### src/rtl/shift_cmd_ctrl_pkg.sv
// ---------------------------------------------------------------------------
// shift_ctrl_pkg
// Shared types for the shift command controller and its shift datapath.
//   op_e    : host command opcodes carried on cmd_op
//   state_e : controller states (IDLE accepts commands, SHIFT steps the core)
//   mode_e  : mode select driven into shift_core each cycle
// ---------------------------------------------------------------------------
package shift_ctrl_pkg;

  typedef enum logic [1:0] {
    OP_CLR  = 2'b00,
    OP_SHL  = 2'b01,
    OP_SHR  = 2'b10,
    OP_LOAD = 2'b11
  } op_e;

  typedef enum logic {
    IDLE  = 1'b0,
    SHIFT = 1'b1
  } state_e;

  typedef enum logic [1:0] {
    MODE_HOLD  = 2'b00,
    MODE_LEFT  = 2'b01,
    MODE_RIGHT = 2'b10,
    MODE_LOAD  = 2'b11
  } mode_e;

endpackage

### src/rtl/shift_cmd_ctrl_core.sv
// ---------------------------------------------------------------------------
// shift_core
// N-bit universal shift register with a 2-bit mode mux.
// Ports:
//   clk        : rising-edge clock
//   rst        : synchronous active-high reset, clears the register
//   i_mode     : hold / shift left / shift right / parallel load
//   i_fill     : bit entering the vacated end on a shift
//   i_loadData : parallel load value used in MODE_LOAD
//   o_q        : register contents
// ---------------------------------------------------------------------------
module shift_core
  import shift_ctrl_pkg::*;
#(
  parameter int N = 8
) (
  input  logic         clk,
  input  logic         rst,
  input  mode_e        i_mode,
  input  logic         i_fill,
  input  logic [N-1:0] i_loadData,
  output logic [N-1:0] o_q
);

  logic [N-1:0] r_q;

  // The register itself: left shift brings the fill bit in at bit 0,
  // right shift brings it in at bit N-1.
  always_ff @(posedge clk) begin
    if (rst) begin
      r_q <= '0;
    end else begin
      case (i_mode)
        MODE_LEFT:  r_q <= {r_q[N-2:0], i_fill};
        MODE_RIGHT: r_q <= {i_fill, r_q[N-1:1]};
        MODE_LOAD:  r_q <= i_loadData;
        default:    r_q <= r_q;
      endcase
    end
  end

  assign o_q = r_q;

endmodule

### src/rtl/shift_cmd_ctrl.sv
// ---------------------------------------------------------------------------
// shift_cmd_ctrl
// Command-driven sequencer for an N-bit universal shift datapath. One command
// is accepted per valid/ready handshake; shift commands are stepped one bit
// per cycle and every accepted command produces a single done pulse.
// Optional feature macro: SHIFT_ROT_EN adds cmd_rot, selecting rotate instead
// of ser_in as the fill bit for shift commands.
// Ports:
//   clk, rst   : rising-edge clock, synchronous active-high reset
//   cmd_valid  : command present
//   cmd_ready  : controller idle and able to accept
//   cmd_op     : 00 CLR, 01 SHL, 10 SHR, 11 LOAD
//   cmd_cnt    : shift step count for SHL/SHR
//   cmd_data   : parallel load value for LOAD
//   cmd_rot    : (SHIFT_ROT_EN only) rotate instead of using ser_in
//   ser_in     : fill bit sampled at every shift edge
//   ser_out    : q[N-1] after a left-shift command, else q[0]
//   q          : register contents
//   busy       : multi-cycle shift in progress
//   done       : one-cycle completion pulse
// ---------------------------------------------------------------------------
module shift_cmd_ctrl
  import shift_ctrl_pkg::*;
#(
  parameter int N  = 8,
  parameter int CW = $clog2(N + 1)
) (
  input  logic          clk,
  input  logic          rst,
  input  logic          cmd_valid,
  output logic          cmd_ready,
  input  logic [1:0]    cmd_op,
  input  logic [CW-1:0] cmd_cnt,
  input  logic [N-1:0]  cmd_data,
`ifdef SHIFT_ROT_EN
  input  logic          cmd_rot,
`endif
  input  logic          ser_in,
  output logic          ser_out,
  output logic [N-1:0]  q,
  output logic          busy,
  output logic          done
);

  localparam logic [CW-1:0] CNT_ONE = CW'(1);

  state_e        r_state;
  state_e        w_stateNext;
  logic [CW-1:0] r_rem;
  logic [CW-1:0] w_remNext;
  logic          r_dirLeft;
  logic          w_dirLeftNext;
  logic          r_done;
  logic          w_doneNext;
  logic          w_accept;
  logic          w_fill;
  mode_e         w_mode;
  logic [N-1:0]  w_loadData;
  logic [N-1:0]  w_q;
  op_e           w_op;

  assign w_op     = op_e'(cmd_op);
  assign cmd_ready = (r_state == IDLE) && !rst;
  assign w_accept = cmd_valid && cmd_ready;

`ifdef SHIFT_ROT_EN
  logic r_rot;
  logic w_rotNext;

  // Rotating feeds back the bit that is about to leave the register.
  assign w_fill = r_rot ? (r_dirLeft ? w_q[N-1] : w_q[0]) : ser_in;
`else
  assign w_fill = ser_in;
`endif

  // Controller state: all registered bookkeeping lives here. Reset leaves the
  // direction at "right" so ser_out starts out as q[0] = 0.
  always_ff @(posedge clk) begin
    if (rst) begin
      r_state   <= IDLE;
      r_rem     <= '0;
      r_dirLeft <= 1'b0;
      r_done    <= 1'b0;
`ifdef SHIFT_ROT_EN
      r_rot     <= 1'b0;
`endif
    end else begin
      r_state   <= w_stateNext;
      r_rem     <= w_remNext;
      r_dirLeft <= w_dirLeftNext;
      r_done    <= w_doneNext;
`ifdef SHIFT_ROT_EN
      r_rot     <= w_rotNext;
`endif
    end
  end

  // Next-state and datapath control. CLR is a parallel load of zero, so the
  // core only needs its load path for both CLR and LOAD. A zero-count shift
  // completes immediately but still records its direction for ser_out.
  always_comb begin
    w_stateNext   = r_state;
    w_remNext     = r_rem;
    w_dirLeftNext = r_dirLeft;
    w_doneNext    = 1'b0;
    w_mode        = MODE_HOLD;
    w_loadData    = cmd_data;
`ifdef SHIFT_ROT_EN
    w_rotNext     = r_rot;
`endif
    case (r_state)
      IDLE: begin
        if (w_accept) begin
          case (w_op)
            OP_CLR: begin
              w_mode     = MODE_LOAD;
              w_loadData = '0;
              w_doneNext = 1'b1;
            end
            OP_LOAD: begin
              w_mode     = MODE_LOAD;
              w_doneNext = 1'b1;
            end
            default: begin
              w_dirLeftNext = (w_op == OP_SHL);
`ifdef SHIFT_ROT_EN
              w_rotNext     = cmd_rot;
`endif
              if (cmd_cnt == '0) begin
                w_doneNext = 1'b1;
              end else begin
                w_stateNext = SHIFT;
                w_remNext   = cmd_cnt;
              end
            end
          endcase
        end
      end
      SHIFT: begin
        w_mode    = r_dirLeft ? MODE_LEFT : MODE_RIGHT;
        w_remNext = r_rem - CNT_ONE;
        if (r_rem == CNT_ONE) begin
          w_stateNext = IDLE;
          w_doneNext  = 1'b1;
        end
      end
      default: begin
        w_stateNext = IDLE;
      end
    endcase
  end

  shift_core #(
    .N(N)
  ) u_core (
    .clk        (clk),
    .rst        (rst),
    .i_mode     (w_mode),
    .i_fill     (w_fill),
    .i_loadData (w_loadData),
    .o_q        (w_q)
  );

  assign q       = w_q;
  assign ser_out = r_dirLeft ? w_q[N-1] : w_q[0];
  assign busy    = (r_state == SHIFT);
  assign done    = r_done;

endmodule
### config.mk
export PLATFORM = ihp-sg13g2
export DESIGN_NAME = shift_cmd_ctrl
export DESIGN_NICKNAME = d
export VERILOG_FILES = /design/src/rtl/shift_cmd_ctrl_pkg.sv /design/src/rtl/shift_cmd_ctrl_core.sv /design/src/rtl/shift_cmd_ctrl.sv
export SDC_FILE = /design/constraint.sdc
export NUM_CORES = 1
export LEC_CHECK = 0
export ABC_AREA = 1
export BUFFER_PORTS_ARGS = -buffer_cell sg13g2_buf_4
export CORE_ASPECT_RATIO = 0.9
export CORE_MARGIN = 24
export CORE_UTILIZATION = 35
export DETAILED_ROUTE_END_ITERATION = 8
export SETUP_SLACK_MARGIN = 0.02
export SLEW_MARGIN = 20
export SYNTH_ARGS = -nofsm -noshare
export SYNTH_HDL_FRONTEND = slang
export SYNTH_SLANG_ARGS = --single-unit
### constraint.sdc
create_clock -name clk -period 0.98 [get_ports clk]
set_input_delay 0.049 -clock clk [delete_from_list [all_inputs] [get_ports clk]]
set_output_delay 0.049 -clock clk [all_outputs]
set_load 0.01 [all_outputs]
After elaboration in Yosys (flattened, before gate mapping)
Index checks and enable logic that the tools add are counted.

ROM bits: 0. Output and inout bits: 12. Memories kept: 0. Input port bits: 18. Bits in latches: 0. RAM bits: 0. Bits in registers: 15.

Reductions and logical operators: 9. Shifts and indexed selects: 0. Multiplexer cells: 23. Bitwise gates (word level): 2. Add/subtract/negate cells: 1. Equal/unequal tests: 9. Divide/modulo/power cells: 0. Magnitude comparators: 0. $mul: 0.

Operators with widths (count): $mux 8 (3); $pmux 8 s3 (1); $mux 4 (3); $mux 1 (9); $pmux 4 s2 (1); $eq 2x2->1 const B (3); $mux 2 (3); $ne 2x2->1 const B (3); $reduce_and 3->1 (2); $eq 2x1->1 const B (2); $eq 4x1->1 const B (1); $logic_not 4->1 (1); $pmux 1 s2 (2); $pmux 2 s2 (1); $sub 4x1->4 const B (1); $reduce_bool 3->1 (1); $logic_and 1x1->1 (2); $logic_not 2->1 (1); $not 1->1 (2); $reduce_or 2->1 (1); $logic_not 1->1 (1).

Longest topological paths before layout
Gate-level depths: netlist of the first run.

Depth in word-level cells: 7. Gate-level depth with buffers: 8. Mapped depth without buffers: 7.

Cells and area by module
From an unflattened synthesis of the first run, not the netlist that was laid out.

Cell total of the unflattened synthesis: 161. Area total of the unflattened synthesis: 2099.3 um^2.

By module, submodules not included: shift_core (cells each 82, instances 1, sequential area each 391.9 um^2, area an instance 1050.5 um^2); shift_cmd_ctrl (cells each 79, instances 1, sequential area each 342.9 um^2, area an instance 1048.7 um^2).

Worst setup path after synthesis of the first run
No wires, ideal clock.

Path type: flip-flop to flip-flop. From: register r_state (netlist: busy). To: register r_rem[0]. Clock period less this slack: 0.939 ns. Arrival time: 0.816 ns. Cell stages (with the launch flop): 9. Path slack: 0.041 ns. Data required time: 0.857 ns. Cell sequence: dfrbpq_1 -> buf_4 -> nor2_1 -> nand2_1 -> nor2_1 -> nand2_1 -> nand2_1 -> nand2b_1 -> a21oi_1.

Longest elaborated chain between the ends: 5. Elaborated cells on any way between the ends: 8. Those cells by class: eq/ne (3); mux (1); bitwise (1); reduce/logical (3).

Ends and longest elaborated chain: start: declaration (RTL line shift_cmd_ctrl.sv:47) `state_e r_state;`; start signal: assignment (RTL line shift_cmd_ctrl.sv:88) `r_state <= w_stateNext;`; $not 1->1; $logic_and 1x1->1 (RTL line shift_cmd_ctrl.sv:63) `assign cmd_ready = (r_state == IDLE) && !rst;`; via cmd_ready (RTL line shift_cmd_ctrl.sv:31) `output logic cmd_ready,`; $logic_and 1x1->1 (RTL line shift_cmd_ctrl.sv:64) `assign w_accept = cmd_valid && cmd_ready;`; $ne 2x2->1 (no line); $reduce_and 3->1 (no line); end signal: assignment (RTL line shift_cmd_ctrl.sv:89) `r_rem <= w_remNext;`; end: declaration (RTL line shift_cmd_ctrl.sv:49) `logic [CW-1:0] r_rem;`.

The timed path passes the listed nets, and every way through them passes these cells. A chain may end at the register's enable or synchronous reset.

Worst setup path in the final report of the first run
From: register r_state (netlist: busy). To: register u_core.r_q[7] (netlist: u_core.o_q[7]).

Longest elaborated chain between the ends: 7. Elaborated cells on any way between the ends: 12. Those cells by class: eq/ne (3); mux (5); bitwise (1); reduce/logical (3).

Ends and longest elaborated chain: $not 1->1; $logic_and 1x1->1 (RTL line shift_cmd_ctrl.sv:63); $logic_and 1x1->1 (RTL line shift_cmd_ctrl.sv:64); $mux 2 (RTL line shift_cmd_ctrl.sv:113) `if (w_accept) begin`; $pmux 2 s2 (RTL line shift_cmd_ctrl.sv:111) `case (r_state)`; $eq 2x2->1 or $eq 2x1->1 (tied branches) (RTL line shift_cmd_ctrl_core.sv:33) `case (i_mode)`; $pmux 8 s3 or $reduce_bool 3->1 (tied branches); end signal: assignment (RTL line shift_cmd_ctrl_core.sv:34) `MODE_LEFT: r_q <= {r_q[N-2:0], i_fill};`; end signal: assignment (RTL line shift_cmd_ctrl_core.sv:35) `MODE_RIGHT: r_q <= {i_fill, r_q[N-1:1]};`; end signal: assignment (RTL line shift_cmd_ctrl_core.sv:36) `MODE_LOAD: r_q <= i_loadData;`; end: declaration (RTL line shift_cmd_ctrl_core.sv:25) `logic [N-1:0] r_q;`.

Several ways; a longest one is shown, not always the timed one.

==> flow_summary.toml, run 1 <==
[finish]
diodes = 0
instances_no_fill = 204
layout_common_cells = "buf_4, nor2_1, nand2_1"
nets = 223
mostFrequentLayoutCell = "buf_4"
drive_gt1_share_pct = 23.04
syn_to_final_growth_pct = 38.14

[die]
io_pins = 30
nWellTaps = 0
dieArea_um2 = 14510
design.core.area_um2 = 4904
fp.dieH_um = 116.7
num_rows = 17
die_width_um = 124.4
initial_utilization_pct = 37.44

[synthesis]
synthDistinctLibCells = 20
ys_seq_area_share_pct = 40.02
syn_area_um2 = 1836
ys_warn_count = 1
syn_inst = 144
synth_area_leaders = "dfrbpq_1, nand3_1, nor2_1"
syn_avg_cell_area_um2 = 12.75
ys_seq_elements = 15
synth_area_leader_cell = "dfrbpq_1"
yosysTopAreaCellShare_pct = 40.02

[route]
drtAntennaViolNets = 0
vias_per_cell = 5.221
drtIter0Drc = 56
drt-pass1-iter-count = 4
wl_per_cell_um = 19.83
via_count = 1065
drc_errors = 0
wl_mm = 4.045

[clock_network]
clk_pin_slew_ns = 0.04
root_buffer = "buf_4"
clkLatencyLatePin_ns = 0.19
htree_levels = 2
cts_tree = "built"
clk_path_buf_depth = 2
cts.sinks = 15
cts_buffers = 5

[global_routing]
grt_pass1_wl_mm = 6.494
grt-ovfl-total = 0
grt_pass1_vias = 1072
antenna_found_initial = 0
grt_max_degree = 9
grtUsageTotal_pct = 3.975

[timing]
skew_ns = 0.006719
max_freq_ghz = 1.138
maxSlewViolCount = 0
post-route-min-period_ns = 0.8787
hold_viol_final = 0
tightestPinTransition_ns = 0.1781
timing.final.crit_share_pct = 89.66
setup_viol = 0
setup_tns_ns = 0
drv_fanout = 0
rsz0062_at_grt = "yes"
slew_headroom_pct = 92.90

[placed_design]
dp_hpwl_mm = 3.245
dp.cells = 194
numPortBuffers = 29
gp_congestion = 0.4759

[worst_setup_path]
required_ns = 1.05
cpMaxStageDelayCell = "dfrbpq_2"
end_kind = "flop"
cp-start-kind = "flop"
cp_cell_sequence = "nor3_2 > nand2_2 > nand2_2 > buf_2 > nand3_1 > nor2_1 > nor2_1"
slowest_delay_ns = 0.20
crit_type = "flop to flop"
cp.arrival_ns = 0.95
crit_path_max_fanout = 8

[flow_run]
maxCapViolations = 0

[min_path]
min_path_type = "primary input to flop"

[pwr]
ir_drop_uv = 2683
p_leak_uw = 0.1593
powerDensity_nw_per_um2 = 624.7

[run_status]
run_status = "completed"
metal layers:
layer	GRT usage, %	wire [um]
Metal3	6.356	1705
Metal2	9.953	2312
Metal4	0	27
Metal5	0	0
synth_stat cells:
library cell / count
nand3_1: 22
buf_8: 1
nor2_2: 1
nand3b_1: 1
nor3_1: 2
a21oi_1: 9
tiehi: 1
xnor2_1: 2
xor2_1: 1
dfrbpq_1: 15
nor2b_1: 8
nand2_1: 26
buf_4: 2
nor3_2: 1
inv_1: 8
o21ai_1: 11
nand2b_1: 2
buf_2: 2
nand2_2: 2
nor2_1: 27
through the flow:
stage               utilization [%]  instance area, um2  worst slack [ns]  hold slack, ns  total power [uW]
detailed placement            48.80                2393           0.02177          0.1977              1238
global route                  51.72                2537           0.01514         0.08929              1670
CTS                           50.43                2473           0.02199     0.000002873              1589
finish                        51.72                2537            0.1013         0.07667              1585
global placement              48.80                2393           0.07388          0.1954              1233
floorplan                         -                1938           0.04069          0.1660              1099
where the power goes:
part / total [uW] / internal (uW) / switching (uW)
Sequential: 930 / 897 / 33.2
Combinational: 309 / 161 / 148
Clock: 345 / 190 / 155
repair_timing:
item	4_1_cts	5_1_grt
pin swaps	0	2
setup buffers	0	3
endpoints found under the setup margin	5	13
hold buffers	0	1
resized for setup	1	5
hold endpoints to repair	0	1
state kept, by name, summed over array words and instances, names as in the netlist:
signal      cells
done            1
u_core.o_q      8
busy            1
r_rem           4
r_dirLeft       1
cell type report:
class	instances	area, um2
clock buffers	5	72.58
clock inverters	1	5.443
fillers	304	2368
inverters	8	43.55
multi-input cells	115	994.3
flip-flops and latches	15	736.6
tie cells	15	108.9
repair buffers	45	575.2
critical path, delay by kind of cell, from the launching register on:
family / cells / cell delay [ns]
simple gates: 6 / 0.45
buf+inv: 1 / 0.12
flops: 1 / 0.20
path summary, 6_finish.rpt:
path | from | to | slack, ns | depth (start not counted)
min | cmd_op[0] | r_dirLeft | 0.08 | 3
max | busy | u_core.o_q[7] | 0.10 | 7
min reg2reg | r_rem[2] | r_rem[2] | 0.33 | 2
max reg2reg | busy | u_core.o_q[7] | 0.10 | 7
cell families after synthesis:
kind of cell / share of synthesized area, %
AOI/OAI and AO/OA: 9.881
xor gates and xnor gates: 2.372
buffers and inverters: 6.225
DFF: 40.02
other: 0.3953
and+or+nand+nor: 41.11
Power figures use the tool's default switching activity.
==> inputs of run 2 (changes only) <==
--- a/config.mk
+++ b/config.mk
@@ -7,10 +7,13 @@
 export LEC_CHECK = 0
 export ABC_AREA = 1
 export BUFFER_PORTS_ARGS = -buffer_cell sg13g2_buf_4
+export CELL_PAD_IN_SITES_DETAIL_PLACEMENT = 0
+export CELL_PAD_IN_SITES_GLOBAL_PLACEMENT = 1
 export CORE_ASPECT_RATIO = 0.9
 export CORE_MARGIN = 24
 export CORE_UTILIZATION = 35
 export DETAILED_ROUTE_END_ITERATION = 8
+export PLACE_DENSITY_LB_ADDON = 0.1
 export SETUP_SLACK_MARGIN = 0.02
 export SLEW_MARGIN = 20
 export SYNTH_ARGS = -nofsm -noshare
==> run 2 against run 1 <==
Net effect: critical path depth stayed put; via count shrank 3.0%; non-clock buffer count is 1 higher; sequential power hardly changed; total power increased by 1.1%; clock power about the same; critical path type unchanged; highest routed layer unchanged.
==> flow_summary.toml, run 2 (same netlist as run 1, synthesis figures left out) <==
[placed_design]
numPortBuffers = 29
post-place-ws_ns = 0.01281
gp_congestion = 0.4872
dp_hpwl_mm = 3.451

[worst_setup_path]
cp.depth = 7
cp-start-kind = "flop"
cp_top_family = "simple AND/OR/NAND/NOR gates"
crit_path_end = "u_core.o_q[2]"
required_ns = 1.04
end_kind = "flop"
r2r_setup_slack_ns = 0.08
slowest_delay_ns = 0.20
r2r_end = "u_core.o_q[2]"
cpMaxStageDelayCell = "dfrbpq_2"
crit_path_max_fanout = 8
cp_cell_sequence = "nor3_2 > buf_2 > buf_8 > nand3_1 > nand3_1 > nor2_1 > nor2_1"
startpoint = "busy"
crit-reg2reg-launch = "busy"
crit_type = "flop to flop"
reg2reg_depth = 7
path_buf_inv = 2
cp.arrival_ns = 0.97

[finish]
fill_cells = 302
syn_to_final_growth_pct = 40.12
diodes = 0
mostFrequentLayoutCell = "buf_4"
layout_common_cells = "buf_4, nor2_1, nand2_1"
drive_gt1_share_pct = 24.88
nets = 224
largest_register_ffs = 8

[clock_network]
htree_levels = 2
cts_buffers = 5
cts_tree = "built"
clk_pin_slew_ns = 0.04
clk_path_buf_depth = 2
clkLatencyLatePin_ns = 0.19
holdBufCountCts = 0
cts.sinks = 15
root_buffer = "buf_4"

[global_routing]
grtUsageTotal_pct = 4.236
antenna_found_initial = 0
grt-ovfl-total = 0
grt_pass1_wl_mm = 6.811
grt_max_degree = 9
grt_pass1_vias = 1098

[route]
wl_mm = 4.244
drt-pass1-iter-count = 4
metal3_length_mm = 1.950
wl_metal4_um = 47
drtIter0Drc = 50
via_count = 1033
wl_per_cell_um = 20.70
drtAntennaViolNets = 0
drc_errors = 0
wl_metal2_mm = 2.246
vias_per_cell = 5.039

[timing]
post-route-min-period_ns = 0.9029
timing.final.crit_share_pct = 92.13
hold_viol_final = 0
skew_ns = 0.006359
setup_tns_ns = 0
max_freq_ghz = 1.108
slew_headroom_pct = 92.24
fin_ws_ns = 0.07709
maxSlewViolCount = 0
tightestPinTransition_ns = 0.1945
drv_fanout = 0
rsz0062_at_grt = "no"
whs_ns = 0.01047
setup_viol = 0

[die]
initial_utilization_pct = 37.44
dieArea_um2 = 14510
nWellTaps = 0
fp.dieH_um = 116.7
design.core.area_um2 = 4904
die_width_um = 124.4
num_rows = 17
io_pins = 30

[run_status]
run_status = "completed"

[pwr]
ir_drop_uv = 3527
powerDensity_nw_per_um2 = 622.9
power_uw = 1603
p_leak_uw = 0.1582

[flow_run]
maxCapViolations = 0

[min_path]
min_path_type = "primary input to flop"
## run 2: cell types whose count changed in the layout (fill, tap and decap cells not counted)
| cell | delta |
|---|---|
| buf_8 | +2 |
| nor2_2 | +1 |
| inv_1 | -1 |
| dlygate4sd3_1 | -1 |
| inv_2 | +1 |
| nor2_1 | -1 |
## run 2: cell type report
cell class	instances	area, um2	share of cell area (%)
multi-input combinational	115	997.9	38.79
clock inverter	1	5.443	0.2116
sequential	15	736.6	28.63
tie	15	108.9	4.231
timing repair buffer	46	606.0	23.55
inverter	8	45.36	1.763
clock buffer	5	72.58	2.821
## run 2: through the flow
| step | std cells | utilization (%) | area [um2] |
|---|---|---|---|
| 2_1_floorplan | 158 | - | 1938 |
| 3_3_place_gp | 193 | 49.02 | 2404 |
| 3_5_place_dp | 193 | 49.02 | 2404 |
| 4_1_cts | 199 | 50.65 | 2484 |
| 5_1_grt | 205 | 52.46 | 2573 |
| 6_report | 205 | 52.46 | 2573 |
## run 2: metal layers
metal	share of wire, %	GRT usage (%)
Metal4	1.1	0
Metal2	53	10.08
Metal5	0	0
Metal3	46	7.181
## run 2: where the power goes
part / switching, uW / internal (uW)
Sequential: 33.0 / 897
Clock: 154 / 190
Combinational: 154 / 174
## run 2: worst min path at each step
stage | end | slack (ns) | from | depth (start not counted)
after floorplan | r_dirLeft | 0.17 | cmd_op[0] | 2
after global placement | busy | 0.19 | rst | 2
after detailed placement | busy | 0.21 | rst | 2
after CTS | busy | 0.008 | rst | 2
after global routing | busy | 0.01 | rst | 2
final | busy | 0.01 | rst | 2
## run 2: what timing repair did
action / 4_1_cts / 5_1_grt
resized for setup: 1 / 11
endpoints found under the setup margin: 8 / 12
pin swaps: 1 / 1
setup buffers: 0 / 6
